Note: the PDK is modified. The flow below ran on ASAP7 with modified .lib files, in which the cells' delays, pin capacitances and power were randomly rescaled. The results are therefore not those of the original ASAP7. The other PDK files (.lef, .gds, wire RC) are unchanged.

`src/rtl/wisc_pkg.sv`:
```
// Shared definitions for the fetch front end: data widths, the opcode
// field location, the HLT opcode and the fetch-control state encoding.
package wisc_pkg;

  localparam int INSTR_W = 16;
  localparam int ADDR_W  = 16;

  // Opcode occupies the top nibble of every instruction word.
  localparam int OP_MSB = 15;
  localparam int OP_LSB = 12;

  localparam logic [3:0] OP_HLT = 4'hF;

  // RUN issues fetches; HALT stops issuing until a redirect arrives.
  typedef enum logic {
    RUN  = 1'b0,
    HALT = 1'b1
  } fetch_state_e;

  // True when the instruction word carries the HLT opcode.
  function automatic logic is_hlt(input logic [INSTR_W-1:0] instr);
    return instr[OP_MSB:OP_LSB] == OP_HLT;
  endfunction

endpackage

```
`src/rtl/fetch_fifo.sv`:
```
// Fetch buffer between instruction memory and decode.
// Entries are kept in a shift arrangement so entry 0 is always the head.
// The head outputs therefore come straight from registers, and every slot
// beyond the fill level is held at zero, so the head reads zero when empty.
// Push and pop may happen together at any fill level; flush wins over both.
module fetch_fifo
  import wisc_pkg::*;
#(
  parameter  int DEPTH = 2,
  localparam int CW    = $clog2(DEPTH + 1)
) (
  input  logic               clk_i,
  input  logic               rst_i,
  input  logic               push_i,
  input  logic [INSTR_W-1:0] push_instr_i,
  input  logic [ADDR_W-1:0]  push_pc_i,
  input  logic               pop_i,
  input  logic               flush_i,
  output logic [CW-1:0]      count_o,
  output logic               head_valid_o,
  output logic [INSTR_W-1:0] head_instr_o,
  output logic [ADDR_W-1:0]  head_pc_o
);

  localparam int EW = INSTR_W + ADDR_W;

  logic [EW-1:0] mem_q [DEPTH];
  logic [EW-1:0] mem_d [DEPTH];
  logic [CW-1:0] count_q;
  logic [CW-1:0] count_d;
  logic [CW-1:0] wr_slot;
  logic          pop_ok;

  // Next-state of the storage: shift on pop, then write the new entry at
  // the first free slot after the shift.
  always_comb begin
    pop_ok  = pop_i & (count_q != '0);
    wr_slot = pop_ok ? (count_q - CW'(1)) : count_q;
    mem_d   = mem_q;
    count_d = count_q;
    if (flush_i) begin
      for (int i = 0; i < DEPTH; i++) begin
        mem_d[i] = '0;
      end
      count_d = '0;
    end else begin
      if (pop_ok) begin
        for (int i = 0; i < DEPTH - 1; i++) begin
          mem_d[i] = mem_q[i+1];
        end
        mem_d[DEPTH-1] = '0;
      end
      // A push onto a full buffer without a pop has no slot and is dropped;
      // the issue rule upstream never lets that happen.
      for (int i = 0; i < DEPTH; i++) begin
        if (push_i && (wr_slot == CW'(i))) begin
          mem_d[i] = {push_instr_i, push_pc_i};
        end
      end
      count_d = count_q + CW'(push_i) - CW'(pop_ok);
    end
  end

  // Storage and fill-level registers.
  always_ff @(posedge clk_i) begin
    if (rst_i) begin
      for (int i = 0; i < DEPTH; i++) begin
        mem_q[i] <= '0;
      end
      count_q <= '0;
    end else begin
      for (int i = 0; i < DEPTH; i++) begin
        mem_q[i] <= mem_d[i];
      end
      count_q <= count_d;
    end
  end

  assign count_o      = count_q;
  assign head_valid_o = (count_q != '0);
  assign head_instr_o = mem_q[0][EW-1:ADDR_W];
  assign head_pc_o    = mem_q[0][ADDR_W-1:0];

endmodule

```
`src/rtl/if_fetch_stage.sv`:
```
// Instruction-fetch stage. Holds the PC, issues one read per cycle to a
// synchronous-read instruction memory, and buffers returned words in a
// small FIFO so decode can stall without losing fetches.
//
// Handshake: decode takes the head when if_valid & id_ready in the same
// cycle; if_valid never drops while the head is waiting, and the head
// contents are stable until taken. A redirect discards the buffer and any
// read whose data arrives in the redirect cycle; the first read at the
// new address goes out one cycle later.
//
// Issue keeps one slot reserved for every read in flight, so a returning
// word always has room. Once a HLT word returns, issuing stops until a
// redirect or reset. hlt_fetched mirrors the fetch FSM state.
module if_fetch_stage
  import wisc_pkg::*;
#(
  parameter logic [ADDR_W-1:0] RESET_PC = 16'h0000,
  parameter int                DEPTH    = 2
) (
  input  logic               clk,
  input  logic               rst,
  output logic [ADDR_W-1:0]  imem_addr,
  output logic               imem_rd_en,
  input  logic [INSTR_W-1:0] imem_rdata,
  output logic               if_valid,
  output logic [INSTR_W-1:0] if_instr,
  output logic [ADDR_W-1:0]  if_pc,
  output logic [ADDR_W-1:0]  if_pc_plus1,
  input  logic               id_ready,
  input  logic               redirect_valid,
  input  logic [ADDR_W-1:0]  redirect_pc,
  output logic               hlt_fetched
);

  // DEPTH must be at least 2 for back-to-back issue to sustain one
  // instruction per cycle.
  localparam int CW = $clog2(DEPTH + 1);

  fetch_state_e      state_q;
  logic              hlt_q;
  logic [ADDR_W-1:0] pc_q;
  logic [ADDR_W-1:0] pc_d;
  logic [ADDR_W-1:0] req_pc_q;
  logic [ADDR_W-1:0] req_pc_d;
  logic              inflight_q;
  logic              inflight_d;

  logic [CW-1:0]      fifo_count;
  logic               fifo_valid;
  logic [INSTR_W-1:0] fifo_instr;
  logic [ADDR_W-1:0]  fifo_pc;

  logic pop;
  logic ret_hlt;
  logic push;
  logic has_space;
  logic issue;

  // Issue decision and buffer control for this cycle.
  always_comb begin
    // Decode's take is ignored in a redirect cycle; the buffer is flushed.
    pop       = fifo_valid & id_ready & ~redirect_valid;
    ret_hlt   = inflight_q & is_hlt(imem_rdata);
    push      = inflight_q & ~redirect_valid;
    has_space = (int'(fifo_count) + int'(inflight_q)) < DEPTH;
    // A HLT arriving this cycle blocks the issue that would otherwise
    // follow it, so nothing past the HLT is ever requested.
    issue     = ~rst & ~redirect_valid & (state_q == RUN) & ~ret_hlt &
                (has_space | pop);
  end

  // Next PC, recorded request PC and in-flight flag.
  always_comb begin
    pc_d       = pc_q;
    req_pc_d   = req_pc_q;
    inflight_d = issue;
    if (redirect_valid) begin
      pc_d = redirect_pc;
    end else if (issue) begin
      pc_d     = pc_q + ADDR_W'(1);
      req_pc_d = pc_q;
    end
  end

  // PC and outstanding-read tracking; reset overrides redirect.
  always_ff @(posedge clk) begin
    if (rst) begin
      pc_q       <= RESET_PC;
      req_pc_q   <= '0;
      inflight_q <= 1'b0;
    end else begin
      pc_q       <= pc_d;
      req_pc_q   <= req_pc_d;
      inflight_q <= inflight_d;
    end
  end

  // Fetch FSM: RUN until a HLT word returns, back to RUN on redirect.
  always_ff @(posedge clk) begin
    if (rst) begin
      state_q <= RUN;
      hlt_q   <= 1'b0;
    end else if (redirect_valid) begin
      state_q <= RUN;
      hlt_q   <= 1'b0;
    end else begin
      case (state_q)
        RUN: begin
          if (ret_hlt) begin
            state_q <= HALT;
            hlt_q   <= 1'b1;
          end
        end
        HALT: begin
          state_q <= HALT;
          hlt_q   <= 1'b1;
        end
        default: begin
          state_q <= RUN;
          hlt_q   <= 1'b0;
        end
      endcase
    end
  end

  fetch_fifo #(
    .DEPTH (DEPTH)
  ) u_fifo (
    .clk_i        (clk),
    .rst_i        (rst),
    .push_i       (push),
    .push_instr_i (imem_rdata),
    .push_pc_i    (req_pc_q),
    .pop_i        (pop),
    .flush_i      (redirect_valid),
    .count_o      (fifo_count),
    .head_valid_o (fifo_valid),
    .head_instr_o (fifo_instr),
    .head_pc_o    (fifo_pc)
  );

  assign imem_addr   = pc_q;
  assign imem_rd_en  = issue;
  assign if_valid    = fifo_valid;
  assign if_instr    = fifo_instr;
  assign if_pc       = fifo_pc;
  // Return address for calls; held at zero while the buffer is empty.
  assign if_pc_plus1 = fifo_valid ? (fifo_pc + ADDR_W'(1)) : '0;
  assign hlt_fetched = hlt_q;

endmodule

```
`config.mk`:
```
export PLATFORM = asap7
export DESIGN_NAME = if_fetch_stage
export DESIGN_NICKNAME = d
export VERILOG_FILES = /design/src/rtl/wisc_pkg.sv /design/src/rtl/fetch_fifo.sv /design/src/rtl/if_fetch_stage.sv
export SDC_FILE = /design/constraint.sdc
export NUM_CORES = 1
export LEC_CHECK = 0
export ABC_AREA = 1
export BUFFER_PORTS_ARGS = -buffer_cell BUFx2_ASAP7_75t_R
export CORE_MARGIN = 1
export CORE_UTILIZATION = 60
export CORNER = TC
export DETAILED_ROUTE_END_ITERATION = 8
export PLACE_DENSITY = 0.85
export RECOVER_POWER = 25
export SYNTH_ARGS = -nofsm -noshare
export SYNTH_HDL_FRONTEND = slang
export SYNTH_SLANG_ARGS = --single-unit
export TC_NLDM_LIB_FILES = /design/modified/asap7sc7p5t_AO_RVT_TT_nldm_211120.lib /design/modified/asap7sc7p5t_INVBUF_RVT_TT_nldm_220122.lib /design/modified/asap7sc7p5t_OA_RVT_TT_nldm_211120.lib /design/modified/asap7sc7p5t_SIMPLE_RVT_TT_nldm_211120.lib /design/modified/asap7sc7p5t_SEQ_RVT_TT_nldm_220123.lib
```
`constraint.sdc`:
```
# times in ps, capacitances in fF
create_clock -name clk -period 440 [get_ports clk]
set_input_delay 0 -clock clk [delete_from_list [all_inputs] [get_ports clk]]
set_output_delay 0 -clock clk [all_outputs]
set_load 2 [all_outputs]
```
`asap7_excerpts/config.mk`:
```
# Some lines of asap7/config.mk
# The design's config.mk overrides what is set with ?=.
export DONT_USE_CELLS          = *x1p*_ASAP7* *xp*_ASAP7*
export DONT_USE_CELLS          += SDF* ICG*
export MIN_ROUTING_LAYER       ?= M2
export MIN_CLK_ROUTING_LAYER   ?= M4
export MAX_ROUTING_LAYER       ?= M7
```
`asap7_excerpts/tech.lef`:
```
# Some lines of asap7/lef/asap7_tech_1x_201209.lef
LAYER M2
  TYPE ROUTING ;
  DIRECTION HORIZONTAL ;
  WIDTH 0.018 ;
  PITCH 0.045 0.036 ;
END M2
LAYER M3
  TYPE ROUTING ;
  DIRECTION VERTICAL ;
  PITCH 0.036 ;
  WIDTH 0.018 ;
END M3
LAYER M4
  TYPE ROUTING ;
  DIRECTION HORIZONTAL ;
  PITCH 0.048 ;
  WIDTH 0.024 ;
END M4
LAYER M5
  TYPE ROUTING ;
  DIRECTION VERTICAL ;
  PITCH 0.048 ;
  WIDTH 0.024 ;
END M5
LAYER M6
  TYPE ROUTING ;
  DIRECTION HORIZONTAL ;
  PITCH 0.064 ;
  WIDTH 0.032 ;
END M6
LAYER M7
  TYPE ROUTING ;
  DIRECTION VERTICAL ;
  PITCH 0.064 ;
  WIDTH 0.032 ;
  TYPE ROUTING ;
  DIRECTION VERTICAL ;
END M7
# Some lines of asap7/lef/asap7sc7p5t_28_R_1x_220121a.lef
SITE asap7sc7p5t
  CLASS CORE ;
  SIZE 0.054 BY 0.270 ;
END asap7sc7p5t
```
`asap7_excerpts/setRC.tcl`:
```
# Some lines of asap7/setRC.tcl
# Resistance in kohm and capacitance in fF, per um of wire. Final timing uses extracted values instead.
set_layer_rc -layer M2 -resistance 4.62311E-02 -capacitance 1.84542E-01
set_layer_rc -layer M3 -resistance 3.63251E-02 -capacitance 1.53955E-01
set_layer_rc -layer M4 -resistance 2.03083E-02 -capacitance 1.89434E-01
set_layer_rc -layer M5 -resistance 1.93005E-02 -capacitance 1.71593E-01
set_layer_rc -layer M6 -resistance 1.18619E-02 -capacitance 1.76146E-01
set_layer_rc -layer M7 -resistance 1.25311E-02 -capacitance 1.47030E-01
set_wire_rc -signal -resistance 3.23151E-02 -capacitance 1.73323E-01
set_wire_rc -clock -resistance 5.13971E-02 -capacitance 1.44549E-01
```
`asap7_excerpts/modified/cells.lib`:
```
/* Modified .lib (not the original ASAP7 values) */
/* Excerpt of the modified library that the flow read. Cells: for some kinds of gate, the type with
   the most instances after synthesis of run 1. Some cells of the worst setup path after synthesis
   of run 1 are included. Some of that path's arcs have their delay table, with only the index
   points near the path's slews and loads. Further tables are examples, with their first few index
   points only. All files have the units and conditions of the first. Everything else is left out.
   */
/* /design/modified/asap7sc7p5t_AO_RVT_TT_nldm_211120.lib (modified) */
library (asap7sc7p5t_AO_RVT_TT_nldm_211120) {
  delay_model : table_lookup;
  capacitive_load_unit (1,ff);
  leakage_power_unit : "1pW";
  time_unit : "1ps";
  voltage_unit : "1V";
  nom_voltage : 0.7;
  lu_table_template (delay_template_7x7_x1) {
    variable_1 : input_net_transition;
    variable_2 : total_output_net_capacitance;
  }
  power_lut_template (power_template_7x7_x1) {
    variable_1 : input_transition_time;
    variable_2 : total_output_net_capacitance;
  }
  cell (AOI21x1_ASAP7_75t_R) {
    area : 0.11664;
    leakage_power () {
      value : 142.194;
    }
    pin (Y) {
      direction : output;
      function : "(!A1 * !B) + (!A2 * !B)";
      timing () {
        related_pin : "A1";
        timing_sense : negative_unate;
        timing_type : combinational;
        cell_fall (delay_template_7x7_x1) {
          index_1 ("20, 40, 80");
          index_2 ("2.88, 5.76");
          values ( \
            "18.644, 26.5447", \
            "24.3047, 33.2023", \
            "31.7058, 43.6944" \
          );
        }
      }
      internal_power () {
        related_pin : "B";
        when : "(!A1 * !A2)";
        rise_power (power_template_7x7_x1) {
          index_1 ("5, 10");
          index_2 ("0.36, 0.72");
          values ( \
            "0.261267, 0.265332", \
            "0.255349, 0.260406" \
          );
        }
      }
    }
    pin (A1) {
      direction : input;
      capacitance : 0.912266;
    }
    pin (A2) {
      direction : input;
      capacitance : 0.789897;
    }
    pin (B) {
      direction : input;
      capacitance : 0.930183;
    }
  }
}
/* /design/modified/asap7sc7p5t_INVBUF_RVT_TT_nldm_220122.lib (modified) */
library (asap7sc7p5t_INVBUF_RVT_TT_nldm_211120) {
  lu_table_template (delay_template_7x7_x1) {
    variable_1 : input_net_transition;
    variable_2 : total_output_net_capacitance;
  }
  cell (BUFx2_ASAP7_75t_R) {
    area : 0.0729;
    leakage_power () {
      value : 297.409;
    }
    pin (Y) {
      direction : output;
      function : "A";
    }
    pin (A) {
      direction : input;
      capacitance : 0.518251;
    }
  }
  cell (BUFx6f_ASAP7_75t_R) {
    area : 0.1458;
    pin (Y) {
      direction : output;
      function : "A";
      timing () {
        related_pin : "A";
        timing_sense : positive_unate;
        timing_type : combinational;
        cell_fall (delay_template_7x7_x1) {
          index_1 ("5, 10, 20, 40");
          index_2 ("2.88, 5.76, 11.52");
          values ( \
            "16.0144, 18.2853, 22.0827", \
            "17.8627, 20.1356, 23.9406", \
            "21.473, 23.7137, 27.5192", \
            "27.5464, 29.8983, 33.836" \
          );
        }
      }
    }
    pin (A) {
      direction : input;
      capacitance : 1.16678;
    }
  }
  cell (INVx1_ASAP7_75t_R) {
    area : 0.04374;
    leakage_power () {
      value : 85.9468;
    }
    pin (Y) {
      direction : output;
      function : "!A";
      timing () {
        related_pin : "A";
        timing_sense : negative_unate;
        timing_type : combinational;
        cell_rise (delay_template_7x7_x1) {
          index_1 ("5, 10, 20");
          index_2 ("0.72, 1.44, 2.88");
          values ( \
            "7.94322, 11.3174, 17.9118", \
            "10.0043, 13.3583, 19.9098", \
            "13.3322, 17.5589, 24.3393" \
          );
        }
      }
    }
    pin (A) {
      direction : input;
      capacitance : 0.700519;
    }
  }
}
/* /design/modified/asap7sc7p5t_OA_RVT_TT_nldm_211120.lib (modified) */
library (asap7sc7p5t_OA_RVT_TT_nldm_211120) {
  lu_table_template (delay_template_7x7_x1) {
    variable_1 : input_net_transition;
    variable_2 : total_output_net_capacitance;
  }
  cell (OA21x2_ASAP7_75t_R) {
    area : 0.10206;
    leakage_power () {
      value : 298.741;
    }
    pin (Y) {
      direction : output;
      function : "(A1 * B) + (A2 * B)";
      timing () {
        related_pin : "A1";
        timing_sense : positive_unate;
        timing_type : combinational;
        cell_rise (delay_template_7x7_x1) {
          index_1 ("5, 10, 20");
          index_2 ("1.44, 2.88, 5.76");
          values ( \
            "24.6108, 28.9139, 36.3824", \
            "26.3854, 30.6855, 38.1448", \
            "30.2478, 34.4826, 41.955" \
          );
        }
      }
    }
    pin (A1) {
      direction : input;
      capacitance : 0.676714;
    }
    pin (A2) {
      direction : input;
      capacitance : 0.713567;
    }
    pin (B) {
      direction : input;
      capacitance : 0.698638;
    }
  }
}
/* /design/modified/asap7sc7p5t_SIMPLE_RVT_TT_nldm_211120.lib (modified) */
library (asap7sc7p5t_SIMPLE_RVT_TT_nldm_211120) {
  lu_table_template (delay_template_7x7_x1) {
    variable_1 : input_net_transition;
    variable_2 : total_output_net_capacitance;
  }
  power_lut_template (power_template_7x7_x1) {
    variable_1 : input_transition_time;
    variable_2 : total_output_net_capacitance;
  }
  cell (AND2x2_ASAP7_75t_R) {
    area : 0.08748;
    leakage_power () {
      value : 211.198;
    }
    pin (Y) {
      direction : output;
      function : "(A * B)";
      timing () {
        related_pin : "A";
        timing_sense : positive_unate;
        timing_type : combinational;
        cell_rise (delay_template_7x7_x1) {
          index_1 ("5, 10");
          index_2 ("1.44, 2.88");
          values ( \
            "16.4821, 19.5214", \
            "17.5095, 20.5397" \
          );
        }
      }
    }
    pin (A) {
      direction : input;
      capacitance : 0.604158;
    }
    pin (B) {
      direction : input;
      capacitance : 0.657902;
    }
  }
  cell (NAND2x1_ASAP7_75t_R) {
    area : 0.08748;
    leakage_power () {
      value : 115.869;
    }
    pin (Y) {
      direction : output;
      function : "(!A) + (!B)";
    }
    pin (A) {
      direction : input;
      capacitance : 0.940674;
    }
    pin (B) {
      direction : input;
      capacitance : 0.940814;
    }
  }
  cell (NAND2x2_ASAP7_75t_R) {
    area : 0.1458;
    pin (Y) {
      direction : output;
      function : "(!A) + (!B)";
      timing () {
        related_pin : "A";
        timing_sense : negative_unate;
        timing_type : combinational;
        cell_rise (delay_template_7x7_x1) {
          index_1 ("10, 20");
          index_2 ("2.88, 5.76");
          values ( \
            "16.0459, 22.3523", \
            "19.9983, 26.2534" \
          );
        }
      }
    }
    pin (A) {
      direction : input;
      capacitance : 1.82595;
    }
    pin (B) {
      direction : input;
      capacitance : 1.93754;
    }
  }
  cell (NOR2x1_ASAP7_75t_R) {
    area : 0.08748;
    leakage_power () {
      value : 184.641;
    }
    pin (Y) {
      direction : output;
      function : "(!A * !B)";
      timing () {
        related_pin : "A";
        timing_sense : negative_unate;
        timing_type : combinational;
        cell_rise (delay_template_7x7_x1) {
          index_1 ("5, 10");
          index_2 ("0.72, 1.44, 2.88");
          values ( \
            "6.64724, 8.65669, 12.6153", \
            "7.72415, 9.74946, 13.7287" \
          );
        }
      }
      internal_power () {
        related_pin : "B";
        rise_power (power_template_7x7_x1) {
          index_1 ("5, 10");
          index_2 ("0.72, 1.44, 2.88");
          values ( \
            "0.214396, 0.218598, 0.221617", \
            "0.207599, 0.214064, 0.215858" \
          );
        }
      }
    }
    pin (A) {
      direction : input;
      capacitance : 1.04141;
    }
    pin (B) {
      direction : input;
      capacitance : 1.05787;
    }
  }
  cell (OR3x1_ASAP7_75t_R) {
    area : 0.08748;
    leakage_power () {
      value : 110.641;
    }
    pin (Y) {
      direction : output;
      function : "(A) + (B) + (C)";
      timing () {
        related_pin : "A";
        timing_sense : positive_unate;
        timing_type : combinational;
        cell_rise (delay_template_7x7_x1) {
          index_1 ("5, 10");
          index_2 ("0.72, 1.44, 2.88");
          values ( \
            "14.9013, 18.3288, 24.8424", \
            "16.778, 20.1991, 26.723" \
          );
        }
      }
    }
    pin (A) {
      direction : input;
      capacitance : 0.556018;
    }
    pin (B) {
      direction : input;
      capacitance : 0.519878;
    }
    pin (C) {
      direction : input;
      capacitance : 0.520147;
    }
  }
  cell (XOR2x2_ASAP7_75t_R) {
    area : 0.16038;
    leakage_power () {
      value : 524.056;
    }
    pin (Y) {
      direction : output;
      function : "(A * !B) + (!A * B)";
      timing () {
        related_pin : "A";
        timing_sense : positive_unate;
        timing_type : combinational;
        when : "!B";
        cell_rise (delay_template_7x7_x1) {
          index_1 ("5, 10, 20");
          index_2 ("1.44, 2.88, 5.76");
          values ( \
            "22.8453, 26.7198, 33.36", \
            "24.0417, 27.9135, 34.5536", \
            "26.26, 30.1138, 36.7307" \
          );
        }
      }
    }
    pin (A) {
      direction : input;
      capacitance : 0.920837;
    }
    pin (B) {
      direction : input;
      capacitance : 0.972031;
    }
  }
}
/* /design/modified/asap7sc7p5t_SEQ_RVT_TT_nldm_220123.lib (modified) */
library (asap7sc7p5t_SEQ_RVT_TT_nldm_220123) {
  lu_table_template (delay_template_7x7) {
    variable_1 : input_net_transition;
    variable_2 : total_output_net_capacitance;
  }
  power_lut_template (passive_power_template_7x1) {
    variable_1 : input_transition_time;
  }
  cell (DFFHQNx1_ASAP7_75t_R) {
    area : 0.2916;
    leakage_power () {
      value : 498.529;
    }
    pin (QN) {
      direction : output;
      function : "IQN";
      timing () {
        related_pin : "CLK";
        timing_sense : non_unate;
        timing_type : rising_edge;
        cell_fall (delay_template_7x7) {
          index_1 ("5, 10");
          index_2 ("0.72, 1.44, 2.88");
          values ( \
            "29.0538, 32.4026, 37.7247", \
            "30.1666, 33.5146, 38.8372" \
          );
        }
      }
    }
    pin (CLK) {
      direction : input;
      capacitance : 0.531704;
      internal_power () {
        when : "(!D * !QN)";
        fall_power (passive_power_template_7x1) {
          index_1 ("5, 10, 20");
          values ( \
            "0.545145, 0.541885, 0.536281" \
          );
        }
      }
    }
    pin (D) {
      direction : input;
      capacitance : 0.625881;
    }
    ff (IQN,IQNN) {
      clocked_on : "CLK";
      next_state : "!D";
    }
  }
}
```
The following results are with the modified .lib, not the original.
# == Cells and area after synthesis of run 1, for the excerpt's cell types ==
# synth_cells_by_type
cell,count,total_area_um2
AOI21x1,174,20.295
INVx1,119,5.205
NOR2x1,115,10.060
DFFHQNx1,101,29.452
BUFx2,56,4.082
OR3x1,32,2.799
NAND2x1,23,2.012
AND2x2,16,1.400
OA21x2,8,0.816
XOR2x2,7,1.123
BUFx6f,7,1.021
NAND2x2,2,0.292
other types (14),89,9.914
all cells,749,88.471

# == Cell delays on the worst setup path before layout of run 1 ==
# No wires, ideal clock.
# synth_path_start
kind,register to register
launch_clk_at_ps,0.0
# synth_path_arcs
cell,arc,edge_in_out,input_slew_ps,fanout,load_fF,cell_delay_ps,t_out_ps
DFFHQNx1,CLK to QN,rise to fall,0.0,1,1.17,30.0,30.0
BUFx6f,A to Y,fall to fall,14.5,6,5.22,21.3,51.3
NAND2x2,A to Y,fall to rise,10.8,6,5.59,22.3,73.6
AOI21x1,A1 to Y,rise to fall,34.1,4,2.99,23.0,96.6
AOI21x1,A1 to Y,fall to rise,27.8,7,6.50,37.4,133.9
BUFx6f,A to Y,rise to rise,61.4,10,8.70,33.4,167.4
AOI22x1,A1 to Y,rise to fall,18.7,1,0.79,10.6,177.9
AOI21x1,A2 to Y,fall to rise,20.0,1,0.63,13.3,191.2
# synth_capture
arrival_time_ps,191.2
required_time_ps,426.2
path_slack_ps,235.0

The following results are with the modified .lib, not the original.
==> impl_summary.txt, run 1 <==
----------------------------------------------------
[Setup path]
  Type of destination of the critical path ... flop
  Critical path fanouts, max ... 67
  Crit Path Category ... in -> reg
  Worst endpoint required time ... 502 ps
  Arrival time of data at the critical path endpoint ... 394 ps
  Element type at the critical path start ... input pin

[Clocking]
  CTS tree ... done
  Clock-pin slew on the worst setup and hold paths ... 30 ps
  Cell at the root of the clock tree ... BUFx4_ASAP7_75t_R
  Post-cts sizing count ... 0
  Clock buffer count from CTS ... 9
  Clock insertion delay at the later pin of the skew report ... 67 ps
  CTS H-tree lvls ... 3
  Number of clock sinks seen by CTS ... 101
  Max Root-Sink Buffers ... 2

[Detailed routing]
  Detailed-route vias per instance ... 6.53
  Wire length on M3 ... 829 um
  Via count of the routed design ... 6490
  Average wire per standard cell ... 1.64 um
  Final wirelength ... 1.63 mm
  Pre-antenna DRT Iters ... 4
  Count of routing violations after the opening detailed-route iteration ... 72
  Antenna Violating Nets Remaining ... 0
  Final routed DRC violation total ... 0
  Routed M2 length ... 601 um
  WL M4 ... 155 um

[Global route]
  Vias in the first global route ... 6253
  Largest net degree at the start of global routing ... 68
  Global-route wire length before repair ... 2.75 mm
  Global-route congestion overflow total ... 0
  Global-route usage over all layers ... 10.4%

[Place]
  Global placer's final weighted congestion ... 0.548
  Inst Count DP ... 868
  Total of buffers placed on input and output ports ... 102
  Post-detail-place hpwl ... 1.12 mm

[Logic synthesis]
  Unique cell type count in the Yosys netlist ... 26
  Syn avg cell area ... 0.118 um2
  Post-synth design cell area ... 88.5 um2
  Cell type with the largest total area after synthesis ... DFFHQNx1_ASAP7_75t_R
  FFs w/ async S/R, synth ... 0%
  Share of the yosys chip area belonging to registers ... 33.3%
  Nets in the synthesized netlist ... 785
  Number of storage elements in the synthesis netlist ... 101
  Dominant cell by count in the synthesized netlist ... AOI21x1_ASAP7_75t_R
  Warning count from the yosys run ... 1
  Main synth FF type ... DFFHQNx1_ASAP7_75t_R
  Cell types with the highest counts after synthesis ... 174 x AOI21x1_ASAP7_75t_R, 119 x INVx1_ASAP7_75t_R, 115 x NOR2x1_ASAP7_75t_R
  Ranking of synthesized cells by area ... DFFHQNx1_ASAP7_75t_R 33%, AOI21x1_ASAP7_75t_R 23%, NOR2x1_ASAP7_75t_R 11%, INVx1_ASAP7_75t_R 5.9%, BUFx2_ASAP7_75t_R 4.6%
  Number of instances in the synthesized netlist ... 749
  Post-synth top area share ... 33.3%

[Power and ir drop]
  Maximum vdd ir drop ... 0.00189 V
  Pwr/cell area ... 5150 nW/um2
  Part of the total power dissipated in sequential elements ... 52.4%
  Switching part of the total ... 30.2%
  Clock power frac ... 28.7%
  Leakage power figure ... 161 nW
  Int Power ... 0.366 mW
  Part of the total power dissipated in combinational logic ... 18.8%
  Total power ... 0.524 mW
  P_sw ... 0.158 mW

[Finish]
  Number of nets at the end of the flow ... 938
  Share of layout cells above drive strength 1 ... 29.9%
  Post-Layout Cell Count ... 994
  Area growth from synthesis to layout ... 15.2%
  Post-Route Utilization ... 70.9%
  Count of inserted antenna diode cells ... 0

[Timing]
  Unrepaired setup endpoints after global routing ... no
  Clock skew ... 4.65 ps
  Maximum clock frequency ... 3010 MHz
  Share of the clock period used by the worst path ... 75.6%
  Final setup viols ... 0
  Number of hold violations in the final report ... 0
  Count of final max-slew check failures ... 68
  Smallest hold slack ... 2.10 ps
  Measured slew at the worst slew-check pin ... 386 ps
  Minimum period implied by the final worst setup slack ... 333 ps
  Setup TNS ... 0 ps
  Headroom to the max-slew limit ... -20.7%

[Die]
  Number of placed I/O pins ... 103
  Standard-cell row count ... 44
  Width of the chip ... 14.1 um
  Placeable core area ... 144 um2
  Starting density of the core ... 61.6%
  Vertical extent of the die ... 14.1 um
  DIE AREA ... 200 um2

[Outcome]
  Violated checks ... slew limit
  Status ... finished, violations left

[Hold path]
  Class of the most critical hold timing path ... in -> reg

[Flow run]
  Total of max-cap violations ... 0

----------------------------------------------------
## cell families (layout without fill, tap and decap cells)
logic type | after synthesis | in the layout | share of synthesized area [%]
flops | 101 | 101 | 33.3
simple gates | 215 | 215 | 22.7
xor+xnor | 7 | 7 | 1.27
buf+inv | 205 | 362 | 13.9
compound gates | 221 | 221 | 28.9
## cell usage in the layout (no fill, tap or decap), drive strengths merged
| cell | n |
|---|---|
| BUF | 230 |
| AOI21 | 174 |
| INV | 132 |
| NOR2 | 115 |
| DFFHQN | 101 |
| OR3 | 32 |
| NAND2 | 25 |
| AO21 | 23 |
| AND2 | 17 |
| NOR3 | 13 |
| AOI22 | 13 |
| AND3 | 10 |
| OA21 | 8 |
| XOR2 | 7 |
| NAND3 | 2 |
| AND4 | 1 |
| OAI21 | 1 |
| AOI211 | 1 |
| AO31 | 1 |
## flip-flops by register name, indices dropped and copies added (netlist names)
register	count
u_fifo.head_pc_o	16
state_q	1
imem_addr	16
inflight_q	1
req_pc_q	16
u_fifo.count_o	2
hlt_fetched	1
u_fifo.mem_q	32
u_fifo.head_instr_o	16
## per-stage QoR
stage               worst slack (ps)  cell area [um2]
global placement                 125             92.6
finish                           108              102
floorplan                        235             88.5
global route                    99.8              102
CTS                              149              102
detailed placement               116             92.6
## power groups by stage
stage | Clock, mW | Sequential, mW | Combinational (mW)
6_report | 0.151 | 0.275 | 0.0987
5_1_grt | 0.159 | 0.275 | 0.104
4_1_cts | 0.151 | 0.275 | 0.0966
3_5_place_dp | 0 | 0.286 | 0.0799
3_3_place_gp | 0 | 0.286 | 0.0785
2_1_floorplan | 0 | 0.284 | 0.0685
## per-layer routing
layer | GRT usage (%) | part of all wire, % | up-vias
M6 | 0 | 0 | 0
M1 | - | - | 2645
M7 | 0 | 0 | -
M4 | 2.94 | 9.5 | 72
M3 | 22.0 | 51 | 335
M2 | 22.6 | 37 | 3438
M5 | 2.86 | 2.9 | 0
## final cells by class
cell class	count	area (um2)
sequential	101	29.5
tap	88	2.57
clock inverter	4	0.292
inverter	128	5.66
fill	664	41.8
timing repair buffer	219	16.1
clock buffer	11	1.14
multi-input combinational	443	46.7
## timing repair
item / CTS / global route
setup buffers: 0 / 0
endpoints found under the hold margin: 51 / 0
hold buffers: 111 / 0
## critical path, cell delays in order
cell and delay (ps):
BUFx2_ASAP7_75t_R 14, BUFx2_ASAP7_75t_R 70, NOR2x1_ASAP7_75t_R 32, INVx3_ASAP7_75t_R 15, BUFx2_ASAP7_75t_R 146, AOI21x1_ASAP7_75t_R 37, INVx1_ASAP7_75t_R 24, AOI21x1_ASAP7_75t_R 12
## final timing paths
path / startpoint / slack, ps / cells past startpoint / endpoint
setup / recovery: rst / 108 / 8 / u_fifo.head_pc_o[10]
hold reg to reg: req_pc_q[13] / 39 / 1 / req_pc_q[13]
setup reg to reg: u_fifo.count_o[1] / 134 / 7 / imem_addr[3]
hold / removal: imem_rdata[13] / 2 / 6 / inflight_q
Power figures use the tool's default switching activity.
==> run 2: changes to the inputs <==
CORE_UTILIZATION = 58   (was 60)
PLACE_DENSITY = 0.82   (was 0.85)
clock period = 340 ps   (was 440 ps; I/O delays follow)
The following results are with the modified .lib, not the original.
==> impl_summary.txt, run 2 (synthesized netlist as in run 1, its figures left out) <==
----------------------------------------------------
[Clocking]
  Clock buffer count from CTS ... 9 (unchanged)
  Clock-pin slew on the worst setup and hold paths ... 28 ps (-2 ps)
  CTS H-tree lvls ... 3 (unchanged)
  Clock insertion delay at the later pin of the skew report ... 67 ps (about the same)
  Post-cts sizing count ... 0 (unchanged)
  CTS tree ... done
  Cell at the root of the clock tree ... BUFx4_ASAP7_75t_R
  Max Root-Sink Buffers ... 2 (unchanged)
  Number of clock sinks seen by CTS ... 101 (unchanged)
  # Post-CTS Setup Buffers ... 0 (unchanged)

[Global route]
  Vias in the first global route ... 6342 (+1.4%)
  Global-route usage over all layers ... 10.3% (-0.074 points)
  Global-route congestion overflow total ... 0 (unchanged)
  Global-route wire length before repair ... 2.85 mm (+3.9%)
  Largest net degree at the start of global routing ... 68 (unchanged)

[Die]
  Number of placed I/O pins ... 103 (unchanged)
  Starting density of the core ... 59.1% (-2.4 points)
  Width of the chip ... 14.4 um (+1.5%)
  Vertical extent of the die ... 14.4 um (+1.5%)
  Standard-cell row count ... 45 (+2.3%)
  Placeable core area ... 150 um2 (+4.1%)
  DIE AREA ... 206 um2 (+3.0%)

[Setup path]
  Slowest cell on the critical path ... BUFx2_ASAP7_75t_R
  Crit Path Category ... in -> reg
  Type of destination of the critical path ... flop
  Arrival time of data at the critical path endpoint ... 366 ps (-29 ps)
  Element type at the critical path start ... input pin
  Critical path fanouts, max ... 67 (unchanged)
  Worst endpoint required time ... 401 ps (-101 ps)
  Slowest Stage Delay on Critical Path ... 145 ps (about the same)
  Crit-path cells ... BUFx2 > NOR2x1 > INVx3 > BUFx2 > AOI21x1 > INVx1 > AOI21x1

[Finish]
  # fillers ... 748 (+13%)
  Number of nets at the end of the flow ... 941 (+0.32%)
  Non-Filler Cell Area, Final ... 102 um2 (+0.29%)
  Post-Route Utilization ... 68.3% (-2.6 points)
  Total area of sequential cells ... 29.5 um2 (unchanged)
  Highest-count cells in the layout ignoring fill and taps ... 214 x BUFx2_ASAP7_75t_R, 174 x AOI21x1_ASAP7_75t_R, 125 x INVx1_ASAP7_75t_R
  Multi-input gate area in the final layout ... 46.8 um2 (+0.13%)
  Number of flip-flops under the largest register name ... 32 (unchanged)
  Share of layout cells above drive strength 1 ... 30.1% (+0.19 points)
  Biggest register ... u_fifo.mem_q
  Most frequent standard cell in the layout excluding fill and tap cells ... BUFx2_ASAP7_75t_R
  Area growth from synthesis to layout ... 15.5%
  Count of inserted antenna diode cells ... 0 (unchanged)

[Power and ir drop]
  Leakage power figure ... 161 nW (+0.47%)
  Pwr/cell area ... 6570 nW/um2 (+28%)
  Maximum vdd ir drop ... 0.00238 V (+26%)
  Total power ... 0.671 mW (+28%)

[Timing]
  Setup TNS ... 0 ps (unchanged)
  Minimum period implied by the final worst setup slack ... 304 ps
  Final setup viols ... 0 (unchanged)
  Maximum clock frequency ... 3290 MHz
  Fin worst setup slack ... 35.6 ps (-71.9 ps)
  Headroom to the max-slew limit ... -25.0% (-4.3 points)
  Clock skew ... 4.35 ps (-0.300 ps)
  Measured slew at the worst slew-check pin ... 400 ps (+13.7 ps)
  Number of hold violations in the final report ... 0 (unchanged)
  Share of the clock period used by the worst path ... 89.5%
  Count of final max-slew check failures ... 68 (unchanged)
  Unrepaired setup endpoints after global routing ... no

[Hold path]
  Class of the most critical hold timing path ... in -> reg

[Detailed routing]
  Detailed-route vias per instance ... 6.53 (about the same)
  Antenna Violating Nets Remaining ... 0 (unchanged)
  Via count of the routed design ... 6513 (+0.35%)
  Routed M2 length ... 621 um (+3.3%)
  Final wirelength ... 1.69 mm (+3.4%)
  Count of routing violations after the opening detailed-route iteration ... 93 (+29%)
  Wire length on M3 ... 876 um (+5.7%)
  Pre-antenna DRT Iters ... 3 (-1)
  Final routed DRC violation total ... 0 (unchanged)
  Average wire per standard cell ... 1.70 um (+3.1%)
  Highest routed layer ... M5
  WL M4 ... 144 um (-7.1%)

[Place]
  Total cell area at the placement stage ... 93.0 um2 (+0.41%)
  Post-detail-place hpwl ... 1.14 mm (+2.6%)
  Global placer's final weighted congestion ... 0.533 (-2.8%)
  Worst slack after detailed placement ... 75.4 ps (-41.0 ps)
  Total of buffers placed on input and output ports ... 102 (unchanged)

[Flow run]
  Total of max-cap violations ... 0 (unchanged)

[Outcome]
  Status ... finished, violations left
  Violated checks ... slew limit

----------------------------------------------------
run 2: changes by cell type in the layout (fill, tap and decap cells not counted):
| cell | change |
|---|---|
| INVx3_ASAP7_75t_R | -2 |
| NAND2x2_ASAP7_75t_R | +1 |
| BUFx6f_ASAP7_75t_R | +1 |
| NAND2x1_ASAP7_75t_R | -1 |
| BUFx3_ASAP7_75t_R | +2 |
run 2: worst max-delay path: cells and delay by family:
family	cells	cell delay, ps
buf+inv	4	235
compound gates	2	49
simple gates	1	30
run 2: repair_timing:
action / 4_1_cts / 5_1_grt
endpoints found under the setup margin: 0 / 0
hold buffers: 111 / 0
hold endpoints to repair: 54 / 0
run 2: through the flow:
step / hold slack [ps] / instances
after floorplan: 7.04 / 749
after global placement: 26.6 / 873
after detailed placement: 26.9 / 873
after CTS: 1.03 / 997
after global routing: 2.46 / 997
final: 4.27 / 997
run 2: where the power goes:
| part | leakage (nW) | internal [mW] | total (mW) | switching [mW] |
|---|---|---|---|---|
| sequential | 48.5 | 0.344 | 0.356 | 0.0118 |
| combinational | 110 | 0.0591 | 0.129 | 0.0698 |
| clock | 3.16 | 0.0686 | 0.186 | 0.118 |
run 2: final cells by class:
type / instances / area share (%)
well taps: 90 / 2.57
multi-input cells: 443 / 45.8
clock inverters: 2 / 0.143
inverters: 128 / 5.54
flip-flops and latches: 101 / 28.8
repair buffers: 222 / 16.1
clock buffers: 11 / 1.11
run 2: path summary, 6_finish.rpt:
kind / start / endpoint / slack [ps] / cells past startpoint
max: redirect_valid / u_fifo.head_pc_o[9] / 36 / 7
min: imem_rdata[12] / inflight_q / 4 / 6
max reg2reg: u_fifo.count_o[1] / imem_addr[14] / 39 / 8
min reg2reg: req_pc_q[6] / req_pc_q[6] / 40 / 1
run 2: routing by layer:
| layer | global-route usage (%) | up-vias |
|---|---|---|
| M1 | - | 2649 |
| M2 | 22.4 | 3471 |
| M3 | 21.9 | 336 |
| M4 | 2.72 | 57 |
| M5 | 2.99 | 0 |
| M6 | 0 | 0 |
| M7 | 0 | - |
==> run 3: changes to the inputs <==
CORE_MARGIN = default   (was 1)
CORE_UTILIZATION = 53   (was 58)
PLACE_DENSITY = 0.79   (was 0.82)
clock period = 260 ps   (was 340 ps; I/O delays follow)
The following results are with the modified .lib, not the original.
==> impl_summary.txt, run 3 (synthesized netlist as in run 1, its figures left out) <==
----------------------------------------------------
[Timing]
  Minimum period implied by the final worst setup slack ... 266 ps
  Count of final max-slew check failures ... 0 (-100%)
  Share of the clock period used by the worst path ... 102%
  Unrepaired setup endpoints after global routing ... yes
  Number of hold violations in the final report ... 0 (unchanged)
  Final setup viols ... 1 (+1)
  Clock skew ... 4.64 ps (+0.293 ps)
  Fin worst setup slack ... -6.34 ps (-42.0 ps)
  Measured slew at the worst slew-check pin ... 272 ps (-128 ps)
  Smallest hold slack ... 3.21 ps (-1.06 ps)
  Headroom to the max-slew limit ... 15.1% (+40 points)
  Setup TNS ... -6.34 ps (-6.34 ps)
  Maximum clock frequency ... 3750 MHz

[Finish]
  Most frequent standard cell in the layout excluding fill and tap cells ... BUFx2_ASAP7_75t_R
  Post-Route Utilization ... 64.3% (-4.0 points)
  # fillers ... 812 (+8.6%)
  Area growth from synthesis to layout ... 18.5%
  Share of layout cells above drive strength 1 ... 32.8% (+2.7 points)
  Highest-count cells in the layout ignoring fill and taps ... 210 x BUFx2_ASAP7_75t_R, 174 x AOI21x1_ASAP7_75t_R, 119 x INVx1_ASAP7_75t_R
  Number of flip-flops under the largest register name ... 32 (unchanged)
  Number of nets at the end of the flow ... 955 (+1.5%)
  Biggest register ... u_fifo.mem_q
  Count of inserted antenna diode cells ... 0 (unchanged)

[Global route]
  Global-route usage over all layers ... 9.39% (-0.96 points)
  Global-route congestion overflow total ... 0 (unchanged)
  Largest net degree at the start of global routing ... 68 (unchanged)
  Global-route wire length before repair ... 2.80 mm (-1.8%)
  Vias in the first global route ... 6369 (+0.43%)

[Setup path]
  Arrival time of data at the critical path endpoint ... 266 ps (-99 ps)
  Worst endpoint required time ... 260 ps (-141 ps)
  Element type at the critical path start ... flop
  Reg-to-reg startpoint ... u_fifo.count_o[1]
  Type of destination of the critical path ... primary output
  Critical path fanouts, max ... 45 (-33%)
  Crit Path Category ... reg -> out
  Beginning of the critical path ... u_fifo.count_o[1]

[Outcome]
  Violated checks ... setup timing
  Status ... finished, violations left

[Detailed routing]
  Via count of the routed design ... 6577 (+0.98%)
  Final routed DRC violation total ... 0 (unchanged)
  Average wire per standard cell ... 1.66 um (-2.1%)
  Antenna Violating Nets Remaining ... 0 (unchanged)
  Detailed-route vias per instance ... 6.46 (-1.1%)
  Count of routing violations after the opening detailed-route iteration ... 89 (-4.3%)
  WL M4 ... 147 um (+2.1%)
  Wire length on M3 ... 860 um (-1.8%)
  Pre-antenna DRT Iters ... 3 (unchanged)
  Routed M2 length ... 627 um (+0.97%)
  Final wirelength ... 1.69 mm (about the same)

[Power and ir drop]
  Pwr/cell area ... 8550 nW/um2 (+30%)
  P_sw ... 0.279 mW (+40%)
  Switching part of the total ... 31.1% (+1.4 points)
  Maximum vdd ir drop ... 0.00317 V (+34%)
  Int Power ... 0.617 mW (+31%)
  Leakage power figure ... 171 nW (+6.2%)
  Clock power frac ... 29.1% (+1.4 points)
  Total power ... 0.896 mW (+34%)
  Part of the total power dissipated in combinational logic ... 19.0% (-0.2 points)
  Part of the total power dissipated in sequential elements ... 51.9% (-1.1 points)

[Clocking]
  Clock buffer count from CTS ... 9 (unchanged)
  CTS tree ... done
  Clock-pin slew on the worst setup and hold paths ... 32 ps (+4 ps)
  Max Root-Sink Buffers ... 2 (unchanged)
  Number of clock sinks seen by CTS ... 101 (unchanged)
  Cell at the root of the clock tree ... BUFx4_ASAP7_75t_R
  Clock insertion delay at the later pin of the skew report ... 68 ps (about the same)
  CTS H-tree lvls ... 3 (unchanged)

[Die]
  Standard-cell row count ... 47 (+4.4%)
  Starting density of the core ... 54.2% (-4.9 points)
  Width of the chip ... 14.9 um (+4.0%)
  Vertical extent of the die ... 14.9 um (+4.0%)
  Number of placed I/O pins ... 103 (unchanged)
  DIE AREA ... 223 um2 (+8.1%)
  Placeable core area ... 163 um2 (+9.0%)

[Place]
  Total of buffers placed on input and output ports ... 102 (unchanged)
  Worst slack after detailed placement ... 34.7 ps (-40.7 ps)
  Global placer's final weighted congestion ... 0.534 (+0.26%)
  Post-detail-place hpwl ... 1.15 mm (+0.86%)

[Flow run]
  Total of max-cap violations ... 0 (unchanged)

[Hold path]
  Class of the most critical hold timing path ... in -> reg
  Beginning of the worst hold path ... imem_rdata[5]

----------------------------------------------------
[run 3: cell count changes in the layout (fill, tap and decap cells not counted), moves of 3 or more]
cell                delta
AND2x2_ASAP7_75t_R     -3
BUFx2_ASAP7_75t_R      -4
BUFx3_ASAP7_75t_R     +13
BUFx6f_ASAP7_75t_R     +4
INVx1_ASAP7_75t_R      -6
INVx2_ASAP7_75t_R      +6
[run 3: cell type report]
class,instances,area [um2],area share [%]
clock buffers,10,1.02,0.974
inverters,128,5.74,5.48
multi-input cells,443,47.3,45.2
repair buffers,236,18.1,17.2
flip-flops and latches,101,29.5,28.1
clock inverters,6,0.467,0.445
well taps,94,2.74,2.62
[run 3: metal layers]
metal	vias up	GRT usage (%)	share of wire, %
M1	2680	-	-
M2	3506	20.1	37
M3	329	19.8	51
M4	62	2.67	8.7
M5	0	2.99	3.2
M6	0	0	0
M7	-	0	0
[run 3: power groups by stage]
| stage | logic (mW) | registers (mW) | clock network [mW] |
|---|---|---|---|
| after global placement | 0.136 | 0.485 | 0 |
| final | 0.170 | 0.466 | 0.260 |
| after global routing | 0.179 | 0.466 | 0.276 |
| after detailed placement | 0.138 | 0.485 | 0 |
| after CTS | 0.167 | 0.466 | 0.262 |
| after floorplan | 0.116 | 0.481 | 0 |
[run 3: what timing repair did]
action / CTS / global route
pin swaps: 3 / 7
hold buffers: 110 / 4
resized for setup: 16 / 13
setup buffers: 1 / 6
cloned: 0 / 0
hold endpoints to repair: 53 / 4
endpoints found under the setup margin: 14 / 15
[run 3: through the flow]
stage | area [um2] | std cells
finish | 105 | 1018
global route | 105 | 1018
CTS | 104 | 1008
detailed placement | 93.6 | 881
global placement | 93.6 | 881
floorplan | 88.5 | 749
[run 3: worst paths after layout]
kind	to	slack (ps)	cells after the start
max	if_pc_plus1[9]	-6	5
min	u_fifo.mem_q[21]	3	6
max reg2reg	imem_addr[9]	10	7
min reg2reg	req_pc_q[5]	39	1
[run 3: critical path, stage by stage, from the launching register on]
cell and delay, ps:
DFFHQNx2_ASAP7_75t_R 52, AND2x2_ASAP7_75t_R 25, BUFx10_ASAP7_75t_R 31, AOI21x1_ASAP7_75t_R 24
OA21x2_ASAP7_75t_R 29, BUFx3_ASAP7_75t_R 19
